`config.mk`:
```
export PLATFORM = ihp-sg13g2
export DESIGN_NAME = mux_nch_reg
export DESIGN_NICKNAME = d
export VERILOG_FILES = /design/src/rtl/mux_nch_reg.sv
export SDC_FILE = /design/constraint.sdc
export NUM_CORES = 1
export LEC_CHECK = 0
export BUFFER_PORTS_ARGS = -buffer_cell sg13g2_buf_2
export CORE_MARGIN = 22
export CORE_UTILIZATION = 49
export CTS_CLUSTER_DIAMETER = 50
export DETAILED_ROUTE_END_ITERATION = 16
export HOLD_SLACK_MARGIN = 0.05
export PLACE_DENSITY = 0.86
export SETUP_SLACK_MARGIN = 0.15
export SLEW_MARGIN = 20
export SYNTH_ARGS = -nofsm -noshare
export SYNTH_HDL_FRONTEND = slang
export SYNTH_SLANG_ARGS = --single-unit
export TNS_END_PERCENT = 50
```
`constraint.sdc`:
```
create_clock -name clk -period 1.9 [get_ports clk]
set_input_delay 0.095 -clock clk [delete_from_list [all_inputs] [get_ports clk]]
set_output_delay 0.095 -clock clk [all_outputs]
set_load 0.1 [all_outputs]
```
`src/rtl/mux_nch_reg.sv`:
```
// mux_nch_reg: N-channel, WIDTH-bit multiplexer with a registered output stage
// and valid/ready handshakes on every input and on the output.
//
// Modes (sampled every cycle):
//   mode = 0 : fixed select, channel 'sel' is granted
//   mode = 1 : round-robin, first valid channel at or above rr_ptr (wrapping)
//
// Ports:
//   clk        - clock, all state updates on rising edge
//   rst_n      - synchronous active-low reset
//   in_data    - packed channel data, channel k at [k*WIDTH +: WIDTH]
//   in_valid   - per-channel valid
//   in_ready   - per-channel ready (combinational)
//   mode       - 0 fixed select, 1 round-robin
//   sel        - channel index used in fixed mode
//   out_data   - registered output data
//   out_valid  - registered output valid
//   out_chan   - index of the channel that produced out_data
//   out_ready  - downstream ready
//   xfer_cnt   - saturating accepted-word counter
//
// Optional feature: define MUX_NCH_STATS_EN to build the xfer_cnt counter;
// otherwise xfer_cnt is tied to zero.

module mux_nch_reg #(
  parameter int unsigned WIDTH    = 8,
  parameter int unsigned CHANNELS = 4,
  parameter int unsigned SEL_W    = 2
) (
  input  logic                      clk,
  input  logic                      rst_n,
  input  logic [CHANNELS*WIDTH-1:0] in_data,
  input  logic [CHANNELS-1:0]       in_valid,
  output logic [CHANNELS-1:0]       in_ready,
  input  logic                      mode,
  input  logic [SEL_W-1:0]          sel,
  output logic [WIDTH-1:0]          out_data,
  output logic                      out_valid,
  output logic [SEL_W-1:0]          out_chan,
  input  logic                      out_ready,
  output logic [15:0]               xfer_cnt
);

  logic [WIDTH-1:0] ch_data [CHANNELS];

  logic [WIDTH-1:0] out_data_q, out_data_d;
  logic             out_valid_q, out_valid_d;
  logic [SEL_W-1:0] out_chan_q, out_chan_d;
  logic [SEL_W-1:0] rr_ptr_q, rr_ptr_d;

  logic             load;
  logic [SEL_W-1:0] gnt_rr;
  logic             gnt_rr_vld;
  logic [SEL_W-1:0] gnt;
  logic             gnt_vld;
  logic             xfer;
  int unsigned      idx;

  for (genvar k = 0; k < CHANNELS; k++) begin : g_unpack
    assign ch_data[k] = in_data[k*WIDTH +: WIDTH];
  end

  // Output register can take a word when empty or being drained this cycle.
  assign load = ~out_valid_q | out_ready;

  // Round-robin search starting at rr_ptr, wrapping modulo CHANNELS.
  always_comb begin
    gnt_rr     = '0;
    gnt_rr_vld = 1'b0;
    idx        = 0;
    for (int unsigned i = 0; i < CHANNELS; i++) begin
      idx = 32'(rr_ptr_q) + i;
      if (idx >= CHANNELS) idx = idx - CHANNELS;
      if (!gnt_rr_vld && in_valid[idx[SEL_W-1:0]]) begin
        gnt_rr     = idx[SEL_W-1:0];
        gnt_rr_vld = 1'b1;
      end
    end
  end

  always_comb begin
    if (mode) begin
      gnt     = gnt_rr;
      gnt_vld = gnt_rr_vld;
    end else begin
      gnt     = sel;
      gnt_vld = (32'(sel) < CHANNELS);
    end
  end

  always_comb begin
    in_ready = '0;
    if (rst_n && load && gnt_vld) in_ready[gnt] = 1'b1;
  end

  assign xfer = |(in_valid & in_ready);

  always_comb begin
    out_data_d  = out_data_q;
    out_chan_d  = out_chan_q;
    out_valid_d = out_valid_q;
    rr_ptr_d    = rr_ptr_q;
    if (xfer) begin
      out_data_d  = ch_data[gnt];
      out_chan_d  = gnt;
      out_valid_d = 1'b1;
    end else if (out_ready) begin
      out_valid_d = 1'b0;
    end
    if (xfer && mode) begin
      rr_ptr_d = (32'(gnt) == CHANNELS - 1) ? '0 : gnt + SEL_W'(1);
    end
  end

  always_ff @(posedge clk) begin
    if (!rst_n) begin
      out_data_q  <= '0;
      out_chan_q  <= '0;
      out_valid_q <= 1'b0;
      rr_ptr_q    <= '0;
    end else begin
      out_data_q  <= out_data_d;
      out_chan_q  <= out_chan_d;
      out_valid_q <= out_valid_d;
      rr_ptr_q    <= rr_ptr_d;
    end
  end

  assign out_data  = out_data_q;
  assign out_chan  = out_chan_q;
  assign out_valid = out_valid_q;

`ifdef MUX_NCH_STATS_EN
  logic [15:0] xfer_cnt_q, xfer_cnt_d;

  always_comb begin
    xfer_cnt_d = xfer_cnt_q;
    if (xfer && (xfer_cnt_q != 16'hFFFF)) xfer_cnt_d = xfer_cnt_q + 16'd1;
  end

  always_ff @(posedge clk) begin
    if (!rst_n) xfer_cnt_q <= 16'h0000;
    else        xfer_cnt_q <= xfer_cnt_d;
  end

  assign xfer_cnt = xfer_cnt_q;
`else
  assign xfer_cnt = 16'h0000;
`endif

endmodule

```
==> key figures, run 1 <==
Clocking
  • Root Buffer: buf_2
  • Hold-fix buffers at CTS: 0
  • H-tree depth: 1
  • CTS tree: done
  • Worst-Skew Late Latency: 0.18 ns
  • Clk sinks: 13
  • Clock buffer depth: 2
  • TritonCTS buffer count: 3
  • Clock transition at path regs: 0.08 ns

Drt
  • DR WL Metal4: 195 microns
  • Via density per instance: 5.43
  • DRT iter0 DRCs: 108
  • Via count: 1114
  • Wl on Metal2: 3.11 mm
  • Detailed Routing Iterations Pass 1: 4
  • Avg WL per Cell: 27.2 microns
  • Total wire length: 5.58 mm
  • # DRC: 0
  • Metal3 routed WL: 2.27 mm
  • Post-route ant nets: 0

Floorplanning
  • Row cnt: 16
  • IO Pins: 73
  • Die area: 11600 sq um
  • Starting Density: 51.7%
  • Tap cells: 0
  • Core area: 3830 sq um
  • Die Y: 108 microns
  • Die Wd: 108 microns

Timing
  • FMAX: 0.601 GHz
  • Setup TNS: 0 ns
  • Final Slew Violations: 0
  • Fin. Hold Viols: 0
  • Setup violators final: 0
  • Final min period: 1.66 ns
  • Post-route clock period utilization: 87.5%
  • Hold WS: 0.109 ns
  • Final Worst Setup Slack: 0.237 ns
  • Max-fanout violation count: 0
  • Max transition margin: 80.5%
  • RSZ-0062 raised after global routing: true
  • Skew final: 0.00461 ns
  • Worst-margin pin slew: 0.488 ns

Hold path
  • Worst Min Path Start: rst_n
  • Hold Path Depth: 3
  • Hold-critical path endpoint: rr_ptr_q[0]
  • Worst hold path class: in2reg

Synthesis
  • Post-Syn Area per Cell: 15.2 sq um
  • Top FF cell, synth: dfrbpq_1
  • Top cell type's share of synthesized area: 32.2%
  • Synth top cells by count: buf_1, a21oi_1, dfrbpq_1, nand2_1, nand2b_1
  • Synth warnings: 1
  • Synthesized area: 1980 sq um
  • Cells after synthesis: 130
  • Largest area contributor in the netlist: dfrbpq_1
  • Distinct cell type count after synthesis: 29
  • Register bit total from synthesis: 13
  • Register area share after synthesis: 32.2%
  • Top-count cell post-synth: buf_1
  • Top cells by area, synth: dfrbpq_1, mux4_1, a21oi_1

Worst setup path
  • Worst Setup Start Kind: register
  • Reg2reg end: out_data[7]
  • R2R Setup Slk: 0.28 ns
  • Reg2reg start: rr_ptr_q[0]
  • Critical Path RT: 1.80 ns
  • CP Capture Type: output pin
  • WS Path Type: reg2out
  • Critical path fanouts, max: 7
  • R2R depth: 8
  • Worst Path Arrival: 1.57 ns

GRT
  • Initial antenna violation count: 0
  • Tot GR Track Use: 6.57%
  • Grt ovf: 0
  • Vias in the first global route: 1125
  • First-pass GRT wire length: 7.85 mm
  • Largest net degree at the start of global routing: 9

Placed design
  • Final HPWL DP: 4.90 mm
  • Routability cong.: 0.529
  • Buffers added on ports: 56
  • Cells after DPL: 198
  • Pre-CTS WS: 0.299 ns

Pwr
  • Worst VDD drop: 0.00170 V
  • Total design power: 0.851 mW
  • Power per Cell Area: 329 nW/um^2
  • Lkg Pwr: 91.5 nW

Finish
  • Layout cell share with drive strength beyond 1: 33.7%
  • Nets@finish: 248
  • Non-filler cells, final: 205
  • Area Growth Syn to Fin: 30.8%
  • N_diodes: 0

Job
  • Max_cap viols: 0

Outcome
  • Outcome: complete, no violations
-- worst max path at each step --
stage	from	to	slack, ns	cells past startpoint
floorplan	rr_ptr_q[1]	in_ready[1]	0.01	6
global placement	rr_ptr_q[0]	out_data[0]	0.39	8
detailed placement	rr_ptr_q[0]	out_data[7]	0.30	8
CTS	rr_ptr_q[0]	in_ready[2]	0.17	7
global route	rr_ptr_q[0]	in_ready[1]	0.13	6
finish	rr_ptr_q[0]	in_ready[2]	0.24	7
-- cell usage in the layout, fill, tap and decap left out, drive strengths merged --
| master | instances |
|---|---|
| o21ai | 5 |
| or3 | 2 |
| dfrbpq | 13 |
| nand2b | 14 |
| inv | 9 |
| nand4 | 1 |
| or4 | 1 |
| buf | 68 |
| a21oi | 19 |
| and4 | 1 |
| nand2 | 13 |
| tiehi | 13 |
| and2 | 2 |
| nand3b | 1 |
| nor3 | 4 |
| a221oi | 4 |
| xor2 | 1 |
| nand3 | 1 |
| nor2 | 4 |
| or2 | 1 |
| tielo | 16 |
| mux4 | 8 |
| mux2 | 1 |
| nor2b | 3 |
-- where the power goes --
| part | internal, mW | switching (mW) |
|---|---|---|
| Clock | 0.0335 | 0.0606 |
| Sequential | 0.396 | 0.00902 |
| Combinational | 0.113 | 0.239 |
-- cells by family after synthesis --
| logic type | count (synthesis) | synth area share [%] |
|---|---|---|
| flops | 13 | 32.2 |
| xor+xnor | 1 | 0.733 |
| buf+inv | 29 | 12.6 |
| mux | 9 | 16.4 |
| simple gates | 48 | 22.3 |
| compound gates | 28 | 15.0 |
| other cells | 2 | 0.733 |
-- registers in the layout, summed over array words and instances (netlist names) --
| name | flops |
|---|---|
| out_chan | 2 |
| out_data | 8 |
| out_valid | 1 |
| rr_ptr_q | 2 |
-- worst max-delay path, cell delays in order (launching register included) --
cell and delay [ns]:
dfrbpq_1 0.24, nand2b_1 0.11, a221oi_1 0.23, a221oi_1 0.10, a21oi_2 0.16, buf_2 0.20, and2_1 0.12, buf_2 0.22
-- area by class of cell --
| cell class | instances | area [sq um] |
|---|---|---|
| repair buffers | 65 | 581 |
| flip-flops and latches | 13 | 637 |
| clock buffers | 3 | 27.2 |
| tie cells | 29 | 210 |
| multi-input cells | 86 | 1090 |
| fillers | 199 | 1240 |
| clock inverters | 1 | 5.44 |
| inverters | 8 | 43.5 |
-- metal layers --
layer	up-vias	share of wire [%]	track usage (%)
Metal3	38	41	9.23
Metal4	0	3.5	0.219
Metal1	578	-	-
Metal5	-	0	0
Metal2	498	56	18.1
-- stage by stage --
stage | area, sq um | util, %
6_report | 2590 | 67.6
5_1_grt | 2590 | 67.6
4_1_cts | 2560 | 66.9
3_5_place_dp | 2530 | 66.0
3_3_place_gp | 2530 | 66.0
2_1_floorplan | 2180 | -
-- timing repair --
action | CTS | global route
setup buffers | 0 | 3
setup endpoints to repair | 0 | 4
gates resized for setup | 0 | 1
Note: power is estimated with default switching activity, not from simulation.
==> run 2, diff against run 1 <==
--- a/config.mk
+++ b/config.mk
@@ -7,11 +7,12 @@
 export LEC_CHECK = 0
 export BUFFER_PORTS_ARGS = -buffer_cell sg13g2_buf_2
 export CORE_MARGIN = 22
-export CORE_UTILIZATION = 49
+export CORE_UTILIZATION = 47
+export CTS_BUF_LIST = sg13g2_buf_2 sg13g2_buf_4 sg13g2_buf_8
 export CTS_CLUSTER_DIAMETER = 50
 export DETAILED_ROUTE_END_ITERATION = 16
 export HOLD_SLACK_MARGIN = 0.05
-export PLACE_DENSITY = 0.86
+export PLACE_DENSITY = 0.83
 export SETUP_SLACK_MARGIN = 0.15
 export SLEW_MARGIN = 20
 export SYNTH_ARGS = -nofsm -noshare
==> constraint.sdc (replaced) <==
create_clock -name clk -period 1.8 [get_ports clk]
set_input_delay 0.09 -clock clk [delete_from_list [all_inputs] [get_ports clk]]
set_output_delay 0.09 -clock clk [all_outputs]
set_load 0.1 [all_outputs]
==> key figures, run 2 (synthesized netlist as in run 1, its figures left out) <==
Outcome
  • Outcome: complete, no violations

Timing
  • Max transition margin: 90.9% (+10 points)
  • Setup TNS: 0 ns (unchanged)
  • FMAX: 0.649 GHz
  • Fin. Hold Viols: 0 (unchanged)
  • Worst-margin pin slew: 0.228 ns (-0.260 ns)
  • Final Slew Violations: 0 (unchanged)
  • Max-fanout violation count: 0 (unchanged)
  • Hold WS: 0.0884 ns (-0.0207 ns)
  • RSZ-0062 raised after global routing: false
  • Post-route clock period utilization: 85.6%
  • Final min period: 1.54 ns
  • Skew final: 0.00703 ns (+0.00243 ns)
  • Setup violators final: 0 (unchanged)

Finish
  • Non-filler cells, final: 207 (+0.98%)
  • Area Growth Syn to Fin: 34.4%
  • Max reg flops: 8 (unchanged)
  • Fin area: 2660 sq um (+2.7%)
  • Register Area: 639 sq um (+0.28%)
  • Fillers: 201 (+1.0%)
  • Nets@finish: 250 (+0.81%)
  • Most frequent cells in the layout: buf_2, tielo, a21oi_1
  • Commonest non-fill, non-tap cell in the layout: buf_2
  • Layout cell share with drive strength beyond 1: 35.7% (+2.1 points)
  • N_diodes: 0 (unchanged)
  • Multi-input gate area: 1100 sq um (+1.2%)

Drt
  • Metal3 routed WL: 2.22 mm (-2.4%)
  • Via count: 1101 (-1.2%)
  • Wl on Metal2: 3.30 mm (+6.0%)
  • DRT iter0 DRCs: 84 (-22%)
  • Avg WL per Cell: 27.1 microns (-0.47%)
  • # DRC: 0 (unchanged)
  • Post-route ant nets: 0 (unchanged)
  • Total wire length: 5.61 mm (+0.50%)
  • Via density per instance: 5.32 (-2.1%)
  • Detailed Routing Iterations Pass 1: 4 (unchanged)
  • DR WL Metal4: 91 microns (-53%)

Pwr
  • Lkg Pwr: 94.4 nW (+3.2%)
  • Total design power: 0.916 mW (+7.6%)
  • Worst VDD drop: 0.00223 V (+31%)
  • Power per Cell Area: 344 nW/um^2 (+4.8%)

Job
  • Max_cap viols: 0 (unchanged)

Clocking
  • Root Buffer: buf_2
  • TritonCTS buffer count: 3 (unchanged)
  • Clk sinks: 13 (unchanged)
  • Clock transition at path regs: 0.09 ns (about the same)
  • Worst-Skew Late Latency: 0.19 ns (about the same)
  • H-tree depth: 1 (unchanged)
  • Clock buffer depth: 2 (unchanged)
  • CTS tree: done

Hold path
  • Worst hold path class: in2reg
  • Worst Min Path Start: rst_n

Placed design
  • Buffers added on ports: 56 (unchanged)
  • Cells after DPL: 200 (+1.0%)
  • Final HPWL DP: 4.91 mm (+0.18%)
  • Placed Area: 2540 sq um (+0.57%)
  • Routability cong.: 0.583 (+10%)

GRT
  • Initial antenna violation count: 0 (unchanged)
  • First-pass GRT wire length: 8.30 mm (+5.8%)
  • Vias in the first global route: 1158 (+2.9%)
  • Grt ovf: 0 (unchanged)
  • Largest net degree at the start of global routing: 9 (unchanged)
  • Tot GR Track Use: 6.39% (-0.19 points)

Worst setup path
  • Reg2reg start: rr_ptr_q[0]
  • Setup crit start: rr_ptr_q[0]
  • Critical Path RT: 1.71 ns (-0.09 ns)
  • Critical path fanouts, max: 8 (+1)
  • Worst Path Arrival: 1.45 ns (-0.12 ns)
  • Worst Setup Start Kind: register
  • R2R Setup Slk: 0.28 ns (about the same)
  • CP Capture Type: output pin
  • WS Path Type: reg2out

Floorplanning
  • Row cnt: 16 (unchanged)
  • Die Y: 109 microns (+1.2%)
  • Tap cells: 0 (unchanged)
  • Core area: 3920 sq um (+2.3%)
  • IO Pins: 73 (unchanged)
  • Die Wd: 109 microns (+1.2%)
  • Starting Density: 50.5% (-1.1 points)
  • Die area: 11900 sq um (+2.5%)
==> run 2: routing by layer <==
metal	global-route usage [%]	part of all wire, %
Metal5	0	0
Metal3	8.97	40
Metal2	17.7	59
Metal4	0	1.6
==> run 2: final cells by class <==
class	count	area share (%)
Multi-Input combinational cell	86	41.3
Clock buffer	3	1.02
Timing Repair Buffer	67	23.9
Inverter	8	1.64
Clock inverter	1	0.205
Sequential cell	13	24.0
Tie cell	29	7.91
==> run 2: path summary, 6_finish.rpt <==
| kind | endpoint | cells past startpoint |
|---|---|---|
| max | in_ready[3] | 8 |
| min | rr_ptr_q[0] | 3 |
| max reg2reg | out_data[1] | 9 |
| min reg2reg | out_data[3] | 2 |
==> run 2: metrics by stage <==
step / utilization, % / setup slack (ns)
5_1_grt: 67.9 / 0.144
3_3_place_gp: 64.9 / 0.331
3_5_place_dp: 64.9 / 0.226
4_1_cts: 66.1 / 0.160
6_report: 67.9 / 0.258
2_1_floorplan: - / -0.0820
==> run 2: critical path, stage by stage (launching register included) <==
cell and delay (ns):
dfrbpq_1 0.23, nand2b_1 0.13, a221oi_1 0.21, a221oi_1 0.09, a21oi_2 0.16, buf_8 0.13, inv_1 0.05, nor3_2 0.12
buf_8 0.14
==> run 2: timing repair <==
| action | CTS | global route |
|---|---|---|
| setup buffers | 1 | 2 |
| hold buffers | 0 | 0 |
| resized for setup | 1 | 10 |
| pin swaps | 1 | 1 |
| endpoints found under the hold margin | 0 | 0 |
| endpoints found under the setup margin | 1 | 11 |
==> run 2: where the power goes <==
part / total [mW] / internal [mW] / switching (mW)
sequential: 0.427 / 0.417 / 0.00938
clock: 0.107 / 0.0356 / 0.0713
combinational: 0.383 / 0.128 / 0.255
==> run 3, diff against run 2 <==
==> constraint.sdc (replaced) <==
create_clock -name clk -period 1.5 [get_ports clk]
set_input_delay 0.075 -clock clk [delete_from_list [all_inputs] [get_ports clk]]
set_output_delay 0.075 -clock clk [all_outputs]
set_load 0.1 [all_outputs]
==> key figures, run 3 (synthesized netlist as in run 1, its figures left out) <==
Pwr
  • Part of the power in registers: 45.6% (-1.0 points)
  • Int Power: 0.728 mW (+25%)
  • Power per Cell Area: 398 nW/um^2 (+16%)
  • Worst VDD drop: 0.00359 V (+61%)
  • Total design power: 1.13 mW (+23%)
  • Clock power frac: 10.4% (-1.3 points)
  • Lkg Pwr: 87.5 nW (-7.2%)
  • Switching pwr: 0.400 mW (+19%)
  • Sw frac: 35.5% (-1.1 points)
  • Logic pwr share: 44.0% (+2.2 points)

Finish
  • Max reg flops: 8 (unchanged)
  • Area Growth Syn to Fin: 43.1%
  • Nets@finish: 255 (+2.0%)
  • Multi-input gate area: 1120 sq um (+1.8%)
  • Layout cell share with drive strength beyond 1: 40.1% (+4.3 points)
  • Commonest non-fill, non-tap cell in the layout: buf_2
  • Most frequent cells in the layout: buf_2, tielo, a21oi_1
  • N_diodes: 0 (unchanged)
  • Register Area: 642 sq um (+0.57%)
  • Fillers: 190 (-5.5%)

Floorplanning
  • Die Wd: 109 microns (unchanged)
  • Die Y: 109 microns (unchanged)
  • Row cnt: 16 (unchanged)
  • Core area: 3920 sq um (unchanged)
  • Die area: 11900 sq um (unchanged)
  • IO Pins: 73 (unchanged)
  • Tap cells: 0 (unchanged)
  • Starting Density: 50.5% (unchanged)

Clocking
  • Clock transition at path regs: 0.09 ns (about the same)
  • H-tree depth: 1 (unchanged)
  • CTS tree: done
  • TritonCTS buffer count: 3 (unchanged)
  • Hold-fix buffers at CTS: 0 (unchanged)
  • Clk sinks: 13 (unchanged)
  • Root Buffer: buf_2
  • Clock buffer depth: 2 (unchanged)
  • Worst-Skew Late Latency: 0.18 ns (about the same)

Timing
  • Max transition margin: 91.2% (+0.32 points)
  • Worst-margin pin slew: 0.220 ns (-0.00798 ns)
  • Final min period: 1.43 ns
  • RSZ-0062 raised after global routing: true
  • Max-fanout violation count: 0 (unchanged)
  • Post-route clock period utilization: 95.3%
  • Fin. Hold Viols: 0 (unchanged)
  • Setup violators final: 0 (unchanged)
  • Skew final: 0.0126 ns (+0.00558 ns)
  • Final Slew Violations: 0 (unchanged)
  • Setup TNS: 0 ns (unchanged)
  • FMAX: 0.699 GHz

Placed design
  • Routability cong.: 0.615 (+5.6%)
  • Final HPWL DP: 4.93 mm (+0.34%)
  • Buffers added on ports: 56 (unchanged)

Worst setup path
  • CP Cell Sequence: nand2b_1 -> a221oi_1 -> a221oi_1 -> a21oi_2 -> buf_2 -> buf_8 -> mux4_1 -> nand2b_1 -> a21oi_1
  • Critical path fanouts, max: 5 (-3)
  • CP max stage cell: dfrbpq_2
  • Reg2reg end: out_data[7]
  • R2R depth: 9 (unchanged)
  • CP Capture Type: register
  • R2R Setup Slk: 0.07 ns (-0.21 ns)
  • Critical Path RT: 1.55 ns (-0.16 ns)
  • Buffers & Inverters on Critical Path: 2 (-1)
  • Largest delay share family, worst path: compound AO/OA/AOI/OAI gates
  • Crit path largest cell delay: 0.22 ns (about the same)
  • Worst Path Arrival: 1.48 ns (+0.03 ns)
  • Reg2reg start: rr_ptr_q[0]
  • WS Path Type: reg2reg
  • Worst Setup Start Kind: register

Drt
  • Avg WL per Cell: 27.1 microns (-0.11%)
  • # DRC: 0 (unchanged)
  • Post-route ant nets: 0 (unchanged)
  • Detailed Routing Iterations Pass 1: 4 (unchanged)
  • DRT iter0 DRCs: 46 (-45%)
  • Total wire length: 5.74 mm (+2.3%)
  • Via count: 1186 (+7.7%)
  • Via density per instance: 5.59 (+5.2%)

GRT
  • Tot GR Track Use: 6.41% (+0.026 points)
  • First-pass GRT wire length: 8.31 mm (about the same)
  • Grt ovf: 0 (unchanged)
  • Largest net degree at the start of global routing: 9 (unchanged)
  • Vias in the first global route: 1127 (-2.7%)
  • Initial antenna violation count: 0 (unchanged)

Hold path
  • Worst Min Path Start: rst_n
  • Hold-critical path endpoint: rr_ptr_q[1]
  • Worst hold path class: in2reg
  • Hold Path Depth: 3 (unchanged)

Outcome
  • Outcome: complete, no violations

Job
  • Max_cap viols: 0 (unchanged)
[run 3: cell types whose count changed in the layout (fill, tap and decap cells not counted), sizes merged]
cell	delta
buf	+5
[run 3: worst max-delay path by stage]
stage / from / endpoint / slack [ns] / depth (start not counted)
floorplan: rr_ptr_q[0] / in_ready[3] / 0.05 / 7
global placement: rr_ptr_q[0] / out_data[1] / 0.13 / 8
detailed placement: rr_ptr_q[0] / out_data[6] / 0.08 / 8
CTS: rr_ptr_q[0] / in_ready[3] / 0.07 / 8
global route: rr_ptr_q[0] / out_data[6] / 0.001 / 8
finish: rr_ptr_q[0] / out_data[7] / 0.07 / 9
[run 3: routing by layer]
layer / track usage, % / wire (microns) / part of all wire (%)
Metal5: 0 / 0 / 0
Metal4: 0 / 168 / 2.9
Metal3: 9.39 / 2410 / 42
Metal2: 17.3 / 3160 / 55
[run 3: area by class of cell]
cell class / count / share of cell area, %
clock buffers: 3 / 0.961
clock inverters: 1 / 0.192
inverters: 8 / 1.73
multi-input cells: 86 / 39.5
flip-flops and latches: 13 / 22.7
tie cells: 29 / 7.43
repair buffers: 72 / 27.5
[run 3: worst min-delay path, stage by stage]
cell     delay (ns)
buf_2          0.09
o21ai_1        0.05
a21oi_1        0.03
[run 3: repair_timing]
action | in CTS | in global routing
resized for setup | 9 | 6
cloned | 0 | 0
setup endpoints to repair | 12 | 14
setup buffers | 6 | 2
pin swaps | 5 | 5
[run 3: power by group through the flow]
stage | registers [mW] | logic (mW) | clock network, mW
floorplan | 0.609 | 0.281 | 0
global placement | 0.525 | 0.447 | 0
detailed placement | 0.526 | 0.456 | 0
CTS | 0.515 | 0.482 | 0.118
global route | 0.516 | 0.518 | 0.133
finish | 0.515 | 0.496 | 0.117
[run 3: per-stage QoR]
stage	hold slack (ns)	utilization, %	std cells	setup slack (ns)	instance area [sq um]
after floorplan	0.160	-	157	0.0455	2200
after global placement	0.272	67.6	200	0.134	2650
after detailed placement	0.277	67.6	200	0.0771	2650
after CTS	0.0787	71.1	210	0.0724	2790
after global routing	0.0754	72.3	212	0.00109	2830
final	0.0840	72.3	212	0.0703	2830
